### src/rtl/mult_operand_dispatcher.sv
// ---------------------------------------------------------------------------
// mult_operand_dispatcher
//
// Upstream feeder for a sequential shift-add multiplier core. Operand pairs
// are queued in a DEPTH-entry FIFO and issued one at a time. Each issue is a
// one-cycle start pulse with registered operands. The block then waits for
// the core's one-cycle ready pulse and captures the product into a
// valid/ready output register. A missing ready pulse is bounded by TIMEOUT
// cycles and raises a sticky error flag.
//
// Ports
//   clk               rising-edge clock
//   rst               synchronous reset, active-high
//   in_valid          operand pair offered by the producer
//   in_ready          FIFO can accept (not full)
//   in_multiplier     operand A
//   in_multiplicand   operand B
//   mul_start         one-cycle start pulse to the core
//   mul_multiplier    registered operand A to the core
//   mul_multiplicand  registered operand B to the core
//   mul_ready         core done pulse
//   mul_product       core product, valid while mul_ready is high
//   out_valid         product held for the consumer
//   out_ready         consumer accepts the held product
//   out_product       captured product
//   fifo_level        number of queued operand pairs
//   err               sticky timeout flag, cleared only by rst
// ---------------------------------------------------------------------------
module mult_operand_dispatcher #(
    parameter int N       = 4,
    parameter int DEPTH   = 4,
    parameter int TIMEOUT = 64
) (
    input  logic                         clk,
    input  logic                         rst,
    input  logic                         in_valid,
    output logic                         in_ready,
    input  logic [N-1:0]                 in_multiplier,
    input  logic [N-1:0]                 in_multiplicand,
    output logic                         mul_start,
    output logic [N-1:0]                 mul_multiplier,
    output logic [N-1:0]                 mul_multiplicand,
    input  logic                         mul_ready,
    input  logic [2*N-1:0]               mul_product,
    output logic                         out_valid,
    input  logic                         out_ready,
    output logic [2*N-1:0]               out_product,
    output logic [$clog2(DEPTH+1)-1:0]   fifo_level,
    output logic                         err
);

    localparam int AW = $clog2(DEPTH);
    localparam int LW = $clog2(DEPTH+1);
    localparam int CW = (TIMEOUT > 1) ? $clog2(TIMEOUT) : 1;

    typedef enum logic [1:0] {
        ST_IDLE = 2'd0,
        ST_WAIT = 2'd1,
        ST_HOLD = 2'd2
    } state_t;

    state_t         state_r;
    state_t         state_nxt_s;

    logic [N-1:0]   mem_a_r [DEPTH];
    logic [N-1:0]   mem_b_r [DEPTH];
    logic [AW-1:0]  wr_ptr_r;
    logic [AW-1:0]  rd_ptr_r;
    logic [LW-1:0]  count_r;

    logic           in_ready_s;
    logic           push_s;
    logic           pop_s;
    logic           tmo_expire_s;

    logic [CW-1:0]  tmo_r;
    logic [CW-1:0]  tmo_nxt_s;
    logic           mul_start_r;
    logic           mul_start_nxt_s;
    logic [N-1:0]   mul_a_r;
    logic [N-1:0]   mul_a_nxt_s;
    logic [N-1:0]   mul_b_r;
    logic [N-1:0]   mul_b_nxt_s;
    logic           out_valid_r;
    logic           out_valid_nxt_s;
    logic [2*N-1:0] out_product_r;
    logic [2*N-1:0] out_product_nxt_s;
    logic           err_r;
    logic           err_nxt_s;

    // Handshake qualifiers; pop only happens on the IDLE->WAIT transition.
    assign in_ready_s   = (count_r != LW'(DEPTH));
    assign push_s       = in_valid && in_ready_s;
    assign pop_s        = (state_r == ST_IDLE) && (count_r != {LW{1'b0}}) && !out_valid_r;
    assign tmo_expire_s = (tmo_r == CW'(TIMEOUT - 1));

    assign in_ready         = in_ready_s;
    assign mul_start        = mul_start_r;
    assign mul_multiplier   = mul_a_r;
    assign mul_multiplicand = mul_b_r;
    assign out_valid        = out_valid_r;
    assign out_product      = out_product_r;
    assign fifo_level       = count_r;
    assign err              = err_r;

    // FIFO storage write; contents are only read after being written.
    always_ff @(posedge clk) begin
        if (push_s) begin
            mem_a_r[wr_ptr_r] <= in_multiplier;
            mem_b_r[wr_ptr_r] <= in_multiplicand;
        end
    end

    // FIFO pointers and occupancy; simultaneous push and pop keep the level.
    always_ff @(posedge clk) begin
        if (rst) begin
            wr_ptr_r <= {AW{1'b0}};
            rd_ptr_r <= {AW{1'b0}};
            count_r  <= {LW{1'b0}};
        end else begin
            if (push_s) begin
                wr_ptr_r <= wr_ptr_r + AW'(1);
            end
            if (pop_s) begin
                rd_ptr_r <= rd_ptr_r + AW'(1);
            end
            case ({push_s, pop_s})
                2'b10:   count_r <= count_r + LW'(1);
                2'b01:   count_r <= count_r - LW'(1);
                default: count_r <= count_r;
            endcase
        end
    end

    // FSM state register.
    always_ff @(posedge clk) begin
        if (rst) begin
            state_r <= ST_IDLE;
        end else begin
            state_r <= state_nxt_s;
        end
    end

    // FSM next-state logic; ready pulses outside WAIT are never looked at.
    always_comb begin
        state_nxt_s = state_r;
        case (state_r)
            ST_IDLE: begin
                if (pop_s) begin
                    state_nxt_s = ST_WAIT;
                end else begin
                    state_nxt_s = ST_IDLE;
                end
            end
            ST_WAIT: begin
                if (mul_ready) begin
                    state_nxt_s = ST_HOLD;
                end else if (tmo_expire_s) begin
                    state_nxt_s = ST_IDLE;
                end else begin
                    state_nxt_s = ST_WAIT;
                end
            end
            ST_HOLD: begin
                if (out_valid_r && out_ready) begin
                    state_nxt_s = ST_IDLE;
                end else begin
                    state_nxt_s = ST_HOLD;
                end
            end
            default: begin
                state_nxt_s = ST_IDLE;
            end
        endcase
    end

    // FSM output logic: next values for the registered outputs and timer.
    always_comb begin
        mul_start_nxt_s   = 1'b0;
        mul_a_nxt_s       = mul_a_r;
        mul_b_nxt_s       = mul_b_r;
        out_valid_nxt_s   = out_valid_r;
        out_product_nxt_s = out_product_r;
        err_nxt_s         = err_r;
        tmo_nxt_s         = tmo_r;
        case (state_r)
            ST_IDLE: begin
                if (pop_s) begin
                    mul_a_nxt_s     = mem_a_r[rd_ptr_r];
                    mul_b_nxt_s     = mem_b_r[rd_ptr_r];
                    mul_start_nxt_s = 1'b1;
                    tmo_nxt_s       = {CW{1'b0}};
                end else begin
                    mul_start_nxt_s = 1'b0;
                end
            end
            ST_WAIT: begin
                if (mul_ready) begin
                    out_product_nxt_s = mul_product;
                    out_valid_nxt_s   = 1'b1;
                end else if (tmo_expire_s) begin
                    // Abandon the multiply: no product is emitted for it.
                    err_nxt_s = 1'b1;
                end else begin
                    tmo_nxt_s = tmo_r + CW'(1);
                end
            end
            ST_HOLD: begin
                if (out_valid_r && out_ready) begin
                    out_valid_nxt_s = 1'b0;
                end else begin
                    out_valid_nxt_s = out_valid_r;
                end
            end
            default: begin
                mul_start_nxt_s = 1'b0;
            end
        endcase
    end

    // Output and timer registers.
    always_ff @(posedge clk) begin
        if (rst) begin
            mul_start_r   <= 1'b0;
            mul_a_r       <= {N{1'b0}};
            mul_b_r       <= {N{1'b0}};
            out_valid_r   <= 1'b0;
            out_product_r <= {(2*N){1'b0}};
            err_r         <= 1'b0;
            tmo_r         <= {CW{1'b0}};
        end else begin
            mul_start_r   <= mul_start_nxt_s;
            mul_a_r       <= mul_a_nxt_s;
            mul_b_r       <= mul_b_nxt_s;
            out_valid_r   <= out_valid_nxt_s;
            out_product_r <= out_product_nxt_s;
            err_r         <= err_nxt_s;
            tmo_r         <= tmo_nxt_s;
        end
    end

endmodule
### config.mk
export PLATFORM = ihp-sg13g2
export DESIGN_NAME = mult_operand_dispatcher
export DESIGN_NICKNAME = d
export VERILOG_FILES = /design/src/rtl/mult_operand_dispatcher.sv
export SDC_FILE = /design/constraint.sdc
export NUM_CORES = 1
export LEC_CHECK = 0
export ABC_AREA = 1
export BUFFER_PORTS_ARGS = -buffer_cell sg13g2_buf_2
export CORE_MARGIN = 20
export CORE_UTILIZATION = 31
export CTS_BUF_LIST = sg13g2_buf_2
export CTS_CLUSTER_DIAMETER = 30
export DETAILED_ROUTE_END_ITERATION = 7
export GPL_TIMING_DRIVEN = 1
export PLACE_DENSITY = 0.53
export REMOVE_ABC_BUFFERS = 1
export SLEW_MARGIN = 25
export SYNTH_ARGS = -nofsm -noshare
export SYNTH_HDL_FRONTEND = slang
export SYNTH_SLANG_ARGS = --single-unit
export TNS_END_PERCENT = 10
### constraint.sdc
create_clock -name clk -period 0.9 [get_ports clk]
set_input_delay 0.09 -clock clk [delete_from_list [all_inputs] [get_ports clk]]
set_output_delay 0.09 -clock clk [all_outputs]
set_load 0.01 [all_outputs]
==> results of run 1 <==
-- worst max-delay path by stage --
stage | start | endpoint | slack [ns] | cells after the start
after global routing | fifo_level[1] | mul_multiplicand[0] | -0.23 | 8
after CTS | fifo_level[1] | fifo_level[1] | -0.13 | 8
after detailed placement | state_r[0] | mul_multiplicand[0] | -0.17 | 7
after global placement | state_r[0] | mul_multiplicand[1] | -0.13 | 7
final | fifo_level[1] | fifo_level[1] | -0.09 | 8
after floorplan | fifo_level[0] | fifo_level[0] | -0.35 | 8
-- cell type report --
class	count	area (sq um)	area share, %
inverter	48	276	3.68
clock inverter	14	76.2	1.02
tie	66	479	6.39
clock buffer	17	154	2.06
timing repair buffer	120	1310	17.4
multi-input combinational	211	1960	26.2
sequential	66	3240	43.3
-- synthesized netlist by cell type (all sizes together) --
cell,count,area [sq um]
inv,48,263
nand3,9,81.6
and2,1,9.07
a21oi,35,318
nor2b,1,9.07
nand2,52,399
a21o,1,12.7
buf,15,138
nor3,10,98.0
nand2b,8,72.6
mux2,8,145
nor2,22,171
o21ai,55,499
a22oi,8,86.8
dfrbpq,66,3230
xor2,1,14.5
tiehi,1,7.26
-- cell families after synthesis --
kind of cell,count (synthesis)
other,1
buffers and inverters,63
AOI/OAI and AO/OA,99
and+or+nand+nor,103
xor gates and xnor gates,1
muxes,8
DFF,66
-- power groups by stage --
| stage | logic (mW) | registers (mW) | clock network (mW) |
|---|---|---|---|
| after floorplan | 1.10 | 5.28 | 0 |
| after detailed placement | 2.23 | 5.25 | 0 |
| after global routing | 2.65 | 5.23 | 1.31 |
| after global placement | 2.20 | 5.23 | 0 |
| after CTS | 2.36 | 5.19 | 1.20 |
| final | 2.35 | 5.19 | 1.13 |
-- sequential cells by signal, indices dropped and copies added (netlist names), 2 cells and up --
register and cells:
mul_multiplier 4, mem_b_r 16, tmo_r 6, mul_multiplicand 4, out_product 8, state_r 2
mem_a_r 16, wr_ptr_r 2, fifo_level 3, rd_ptr_r 2
-- repair_timing --
action	CTS	global route
hold buffers	14	3
endpoints found under the hold margin	30	10
gates resized for setup	17	11
setup endpoints to repair	66	67
pin swaps	7	5
setup buffers	2	0
-- per-stage QoR --
| stage | hold WS, ns | area, sq um | setup WS, ns | util [%] |
|---|---|---|---|---|
| finish | 0.0530 | 7500 | -0.0944 | 43.7 |
| global route | 0.0170 | 7500 | -0.227 | 43.7 |
| CTS | 0.00307 | 7420 | -0.129 | 43.3 |
| detailed placement | 0.260 | 6880 | -0.169 | 40.1 |
| global placement | 0.255 | 6880 | -0.131 | 40.1 |
| floorplan | 0.143 | 5890 | -0.354 | - |
-- worst register-to-register path: cells and delay by family (launching register included) --
| family | cells | stage delay [ns] |
|---|---|---|
| DFF | 1 | 0.20 |
| buffers and inverters | 3 | 0.25 |
| and+or+nand+nor | 2 | 0.13 |
| AOI/OAI and AO/OA | 3 | 0.30 |
-- per-layer routing --
metal | routed length (um) | GRT usage (%)
Metal3 | 4640 | 8.19
Metal4 | 64 | 0
Metal2 | 5550 | 11.3
Metal5 | 0 | 0
==> flow_metrics.py, run 1 <==
metrics = {
    "outcome": {
        "status": "finished, violations left",
        "violations": "fanout limit, setup timing",
    },
    "power": {
        "cell_internal_pwr_mw": 6.50,
        "p_sw_share_pct": 25.0,
        "totalPowerFinal_mw": 8.67,
        "power_frac_comb_pct": 27.1,
        "p_clk_share_pct": 13.0,
        "power_density_mw_per_mm2": 1160,
        "p_switching_mw": 2.17,
        "ir_drop_mv": 12.1,
        "seqPwrFrac_pct": 59.8,
        "p_leak_nw": 636,
    },
    "setup_path": {
        "r2r_cells": 8,
        "r2r_end": "fifo_level[1]",
        "cpLargestDelayFamily": "compound AO/OA/AOI/OAI gates",
        "crit_chain": "nor2_2, inv_2, o21ai_1, buf_2, nor2_2, buf_1, o21ai_1, a21oi_1",
        "r2r-start": "fifo_level[1]",
        "cpPeakStageDelay_ns": 0.20,
        "arrival_ns": 1.20,
        "cpMaxStageDelayCell": "dfrbpq_2",
        "cp.required_ns": 1.10,
        "path_class": "reg -> reg",
        "reg2reg_slack_ns": -0.09,
        "path_max_fanout": 3,
        "cp-start-kind": "flip-flop",
        "cp.buffers_inverters": 3,
        "worstSetupEndpointType": "flip-flop",
    },
    "sta": {
        "fin_ws_ns": -0.0944,
        "min_period_ns": 0.994,
        "drv_fanout": 1,
        "finalClockSkew_ns": 0.00971,
        "slew_headroom_pct": 92.5,
        "fin_crit_sh_pct": 110,
        "slew_viol_final": 0,
        "tightest_slew_ns": 0.187,
        "rsz0062_at_grt": "yes",
        "hold_viol": 0,
        "fmax_mhz": 1010,
        "setup_viol": 44,
        "final.setup.tns_ns": -2.02,
    },
    "die": {
        "taps": 0,
        "start_util_pct": 32.4,
        "fp.dieH_um": 174,
        "rows": 34,
        "coreArea_sq_mm": 0.0171,
        "die-area_sq_mm": 0.0302,
        "io_pins": 44,
        "fp.dieW_um": 174,
    },
    "grt": {
        "grt_start_max_net_pins": 17,
        "grt_pass1_vias": 2842,
        "grt_remaining_overflow": 0,
        "grt_pass1_wl_mm": 16.6,
        "antenna_found_initial": 0,
        "grt_usage_pct": 4.80,
    },
    "drt": {
        "drc_errors": 0,
        "antenna_left": 0,
        "first_pass_iters": 4,
        "wire_per_inst_um": 18.9,
        "via_per_inst": 4.85,
        "drt-initial-drc-count": 97,
        "num_vias": 2628,
        "wl_mm": 10.3,
    },
    "clock_network": {
        "clock-root-buffer": "buf_2",
        "path_clk_slew_ns": 0.06,
        "clk_latency_ns": 0.32,
        "clockBufferDepth": 2,
        "cts.sinks": 66,
        "cts_buffers": 17,
        "cts_tree": "done",
        "htree_num_levels": 4,
    },
    "hold_path": {
        "min_delay_worst_endpoint": "wr_ptr_r[0]",
        "holdPathStages": 5,
        "hp-start": "in_valid",
        "hold_path_class": "in -> reg",
    },
    "cells_and_area": {
        "synthToLayoutAreaGrowth_pct": 34.9,
        "mostFrequentLayoutCell": "buf_2",
        "layout-drive-gt1-share_pct": 22.5,
        "final_cells": 542,
        "fill_cells": 1071,
        "final_nets": 551,
        "diodes": 0,
        "mostFrequentLayoutCells": "73 x buf_2, 66 x tiehi, 60 x dfrbpq_1",
    },
    "synthesis": {
        "synth_area_per_cell_sq_um": 16.3,
        "ys_seq_area_share_pct": 58.2,
        "synth_cells": 341,
        "synth_mux_area_share_pct": 2.61,
        "synth_area_sq_mm": 0.00556,
        "synthXorXnorAreaFrac_pct": 0.261,
        "ys_warn_count": 1,
        "synth_compound_area_share_pct": 16.5,
        "synthDistinctLibCells": 23,
        "synth-seq-cells": 66,
        "synthSimpleGateAreaFrac_pct": 15.1,
        "synth_comb_area_leader": "compound AO/OA/AOI/OAI gates",
    },
    "run": {
        "drv_cap": 0,
    },
    "placed_design": {
        "port_buffers": 43,
        "dpl.cell_count": 492,
        "place.gp.congestion": 0.528,
        "dpl.hpwl_mm": 7.62,
    },
}
(Power assumes the default switching activity.)
==> run 2, diff against run 1 <==
BUFFER_PORTS_ARGS = unset   (was -buffer_cell sg13g2_buf_2)
DONT_BUFFER_PORTS = 1   (was unset)
PLACE_DENSITY = 0.5   (was 0.53)
==> run 2 against run 1 <==
Effect of this change:
- the flow finishes with violations (hold timing, fanout limit, setup timing)
- die area unchanged
- clock-buffer cell count unchanged
- critical path depth up 1
==> flow_metrics.py, run 2 (same netlist as run 1, synthesis figures left out) <==
metrics = {
    "grt": {
        "grt_remaining_overflow": 0,
        "grt_pass1_wl_mm": 16.3,
        "antenna_found_initial": 0,
        "grt_start_max_net_pins": 17,
        "grt_pass1_vias": 2656,
        "grt_usage_pct": 4.78,
    },
    "sta": {
        "rsz0062_at_grt": "yes",
        "drv_fanout": 1,
        "setup_viol": 49,
        "min_period_ns": 1.01,
        "tightest_slew_ns": 0.169,
        "finalClockSkew_ns": 0.0120,
        "slew_headroom_pct": 93.2,
        "fmax_mhz": 993,
        "whs_ns": -0.188,
        "fin_ws_ns": -0.107,
        "fin_crit_sh_pct": 112,
        "slew_viol_final": 0,
        "hold_viol": 13,
    },
    "setup_path": {
        "worstSetupEndpointType": "flip-flop",
        "path_max_fanout": 4,
        "cp.required_ns": 1.11,
        "cpPeakStageDelay_ns": 0.20,
        "crit_chain": "nor2_2, inv_2, o21ai_1, buf_2, nand2_2, buf_2, o21ai_1, nand2_1, nor2b_1",
        "cp-start-kind": "flip-flop",
        "cpMaxStageDelayCell": "dfrbpq_2",
        "cpLargestDelayFamily": "simple AND/OR/NAND/NOR gates",
        "path_class": "reg -> reg",
        "arrival_ns": 1.21,
        "cp.buffers_inverters": 3,
    },
    "clock_network": {
        "cts.sinks": 66,
        "clock-root-buffer": "buf_2",
        "clk_latency_ns": 0.32,
        "clockBufferDepth": 2,
        "cts_tree": "done",
        "cts_buffers": 17,
        "htree_num_levels": 4,
        "path_clk_slew_ns": 0.07,
    },
    "die": {
        "start_util_pct": 32.4,
        "io_pins": 44,
        "fp.dieH_um": 174,
        "fp.dieW_um": 174,
        "rows": 34,
        "coreArea_sq_mm": 0.0171,
        "die-area_sq_mm": 0.0302,
        "taps": 0,
    },
    "drt": {
        "via_per_inst": 5.02,
        "drt-initial-drc-count": 45,
        "wire_per_inst_um": 20.0,
        "antenna_left": 0,
        "wl_metal3_mm": 4.66,
        "drc_errors": 0,
        "route.layer.metal2.wl_mm": 5.69,
        "first_pass_iters": 4,
        "wl_mm": 10.4,
        "wl_metal4_um": 13,
        "num_vias": 2599,
    },
    "cells_and_area": {
        "mostFrequentLayoutCells": "66 x tiehi, 64 x dfrbpq_1, 55 x inv_1, 55 x o21ai_1, 41 x nand2_1",
        "final_nets": 527,
        "layout-drive-gt1-share_pct": 16.0,
        "design_area_sq_mm": 0.00735,
        "synthToLayoutAreaGrowth_pct": 32.3,
        "mostFrequentLayoutCell": "tiehi",
        "diodes": 0,
    },
    "hold_path": {
        "hold_path_class": "in -> reg",
    },
    "outcome": {
        "violations": "hold timing, fanout limit, setup timing",
        "status": "finished, violations left",
    },
    "placed_design": {
        "dpl_cell_area_sq_mm": 0.00656,
        "dpl.hpwl_mm": 7.63,
        "place.gp.congestion": 0.520,
        "port_buffers": 0,
    },
    "power": {
        "power_density_mw_per_mm2": 1170,
        "totalPowerFinal_mw": 8.59,
        "p_leak_nw": 643,
        "ir_drop_mv": 25.3,
    },
    "run": {
        "drv_cap": 0,
    },
}
-- run 2: changes by cell type in the layout (fill, tap and decap cells not counted), moves of 4 or more --
cell | before | now
buf_2 | 73 | 33
buf_1 | 31 | 40
dlygate4sd3_1 | 17 | 23
dfrbpq_1 | 60 | 64
dfrbpq_2 | 6 | 2
-- run 2: worst paths after layout --
| kind | startpoint | endpoint | slack (ns) | depth (start not counted) |
|---|---|---|---|---|
| max | fifo_level[0] | fifo_level[2] | -0.11 | 9 |
| min | rst | mul_start | -0.19 | 1 |
| min reg2reg | mem_b_r[2][0] | mem_b_r[2][0] | 0.29 | 2 |
| max reg2reg | fifo_level[0] | fifo_level[2] | -0.11 | 9 |
-- run 2: layout make-up --
type,instances,area (sq um)
fill,1081,9800
clock inverter,14,76.2
timing repair buffer,96,1150
inverter,48,278
sequential,66,3240
clock buffer,17,154
multi-input combinational,211,1980
tie,66,479
-- run 2: layer usage --
metal   vias to the layer above  part of all wire (%)  track usage (%)
Metal1                     1444                     -                -
Metal2                     1147                    55             11.7
Metal3                        8                    45             7.84
Metal4                        0                  0.13                0
Metal5                        -                     0                0
-- run 2: metrics by stage --
stage	std cells	setup slack, ns	TNS, ns	util, %
after floorplan	391	-0.354	-11.44	-
final	518	-0.107	-2.69	42.9
after CTS	511	-0.100	-2.80	42.0
after detailed placement	457	-0.114	-4.20	38.3
after global routing	518	-0.164	-7.15	42.9
after global placement	457	-0.0780	-2.64	38.3
-- run 2: what timing repair did --
item                                    in CTS  in global routing
endpoints found under the setup margin      65                 66
pin swaps                                    8                  8
setup buffers                                4                  3
resized for setup                           22                 18
hold endpoints to repair                    55                 14
hold buffers                                19                  4
-- run 2: power by group --
group / switching (mW) / internal [mW] / total [mW]
sequential: 0.310 / 4.94 / 5.25
clock: 0.725 / 0.414 / 1.14
combinational: 1.13 / 1.07 / 2.20
==> run 3, diff against run 2 <==
CORE_UTILIZATION = 25   (was 31)
PLACE_DENSITY = 0.42   (was 0.5)
==> run 3 against run 2 <==
Effect of this change:
- non-clock buffer count fell by 11
- combinational power hardly changed
- total power about the same
- design area is 2.4% lower
- register-to-register slack about the same
- core utilization shrank 9.3 points
- the flow still finishes with violations (hold timing, fanout limit, setup timing)
==> flow_metrics.py, run 3 (same netlist as run 1, synthesis figures left out) <==
metrics = {
    "grt": {
        "grt_usage_pct": 4.24,
        "grt_pass1_wl_mm": 16.9,
        "antenna_found_initial": 0,
        "grt_pass1_vias": 2714,
        "grt_remaining_overflow": 0,
        "grt_start_max_net_pins": 17,
    },
    "sta": {
        "finalClockSkew_ns": 0.0120,
        "fin_ws_ns": -0.103,
        "setup_viol": 49,
        "slew_viol_final": 0,
        "fin_crit_sh_pct": 111,
        "min_period_ns": 1.00,
        "drv_fanout": 1,
        "whs_ns": -0.197,
        "rsz0062_at_grt": "yes",
        "tightest_slew_ns": 0.183,
        "hold_viol": 14,
        "fmax_mhz": 997,
        "slew_headroom_pct": 92.7,
    },
    "clock_network": {
        "hold_buffers": 20,
        "path_clk_slew_ns": 0.06,
        "cts_buffers": 17,
        "clock-root-buffer": "buf_2",
        "clk_latency_ns": 0.34,
        "cts_tree": "done",
        "clockBufferDepth": 2,
        "htree_num_levels": 4,
        "cts.sinks": 66,
    },
    "cells_and_area": {
        "diodes": 0,
        "final_nets": 516,
        "mostFrequentLayoutCells": "66 x tiehi, 64 x dfrbpq_1, 57 x inv_1",
        "mostFrequentLayoutCell": "tiehi",
        "layout-drive-gt1-share_pct": 14.4,
        "fill_cells": 1431,
        "final_cells": 507,
        "synthToLayoutAreaGrowth_pct": 29.1,
        "final_util_pct": 33.6,
    },
    "hold_path": {
        "min_delay_worst_endpoint": "fifo_level[0]",
        "hp-start": "rst",
        "holdPathStages": 1,
        "hold_path_class": "in -> reg",
    },
    "drt": {
        "drc_errors": 0,
        "drt-initial-drc-count": 66,
        "antenna_left": 0,
        "first_pass_iters": 4,
        "via_per_inst": 4.88,
        "wire_per_inst_um": 21.0,
        "wl_mm": 10.7,
        "num_vias": 2476,
    },
    "setup_path": {
        "r2r-start": "fifo_level[0]",
        "r2r_end": "fifo_level[0]",
        "path_max_fanout": 5,
        "cp.buffers_inverters": 2,
        "worstSetupEndpointType": "flip-flop",
        "cpMaxStageDelayCell": "dfrbpq_2",
        "path_class": "reg -> reg",
        "reg2reg_slack_ns": -0.10,
        "crit_start": "fifo_level[0]",
        "arrival_ns": 1.22,
        "cpLargestDelayFamily": "simple AND/OR/NAND/NOR gates",
        "r2r_cells": 9,
        "cpPeakStageDelay_ns": 0.20,
        "crit_chain": "nor2_2, buf_2, nand2_2, nand2_2, inv_2, nor2_1, nor2_2, xor2_1, nor2_1",
        "cp.required_ns": 1.12,
        "cp-start-kind": "flip-flop",
    },
    "die": {
        "rows": 38,
        "fp.dieW_um": 189,
        "die-area_sq_mm": 0.0358,
        "fp.dieH_um": 189,
        "taps": 0,
        "io_pins": 44,
        "start_util_pct": 26.0,
        "coreArea_sq_mm": 0.0214,
    },
    "placed_design": {
        "port_buffers": 0,
        "dpl.hpwl_mm": 8.01,
        "dpl.cell_count": 451,
        "place.gp.congestion": 0.483,
    },
    "outcome": {
        "violations": "hold timing, fanout limit, setup timing",
        "status": "finished, violations left",
    },
    "run": {
        "drv_cap": 0,
    },
    "power": {
        "p_leak_nw": 912,
        "power_density_mw_per_mm2": 1200,
        "totalPowerFinal_mw": 8.59,
        "ir_drop_mv": 11.3,
    },
}
run 3: changes by cell type in the layout (fill, tap and decap cells not counted), moves of 2 or more:
| cell | previous run | this run |
|---|---|---|
| buf_2 | 33 | 31 |
| buf_1 | 40 | 36 |
| buf_8 | 10 | 7 |
| inv_1 | 55 | 57 |
| nor2_1 | 16 | 14 |
| inv_2 | 6 | 4 |
| a21oi_1 | 32 | 35 |
| dlygate4sd3_1 | 23 | 20 |
| a21oi_2 | 3 | 0 |
| nor2_2 | 6 | 8 |
run 3: how the worst max path moves through the flow:
| stage | end | cells past startpoint |
|---|---|---|
| after floorplan | fifo_level[0] | 8 |
| after CTS | fifo_level[0] | 9 |
| final | fifo_level[0] | 9 |
| after detailed placement | fifo_level[0] | 8 |
| after global placement | fifo_level[0] | 8 |
| after global routing | fifo_level[0] | 7 |
run 3: routing by layer:
metal,GRT usage (%),wire (um)
Metal2,10.3,5950
Metal3,7.01,4670
Metal4,0,28
Metal5,0,0
run 3: power breakdown:
group | total [mW] | switching [mW] | internal, mW
clock network | 1.14 | 0.727 | 0.414
registers | 5.24 | 0.299 | 4.94
logic | 2.21 | 1.15 | 1.06
run 3: final cells by class:
| class | count | area, sq um | share of cell area, % |
|---|---|---|---|
| flip-flops and latches | 66 | 3240 | 45.1 |
| repair buffers | 85 | 996 | 13.9 |
| clock buffers | 17 | 154 | 2.15 |
| inverters | 48 | 274 | 3.82 |
| multi-input cells | 211 | 1960 | 27.3 |
| tie cells | 66 | 479 | 6.68 |
| clock inverters | 14 | 76.2 | 1.06 |
run 3: per-stage QoR:
stage | setup WS [ns] | area (sq um) | setup TNS, ns
global placement | -0.0967 | 6470 | -2.51
CTS | -0.0968 | 7090 | -2.64
global route | -0.196 | 7170 | -7.10
finish | -0.103 | 7170 | -2.54
detailed placement | -0.133 | 6470 | -3.33
floorplan | -0.354 | 5890 | -11.44
run 3: repair_timing:
item                                   CTS  global route
pin swaps                                3             7
setup buffers                            4             2
setup endpoints to repair               60            66
resized for setup                       11            17
endpoints found under the hold margin   56            13
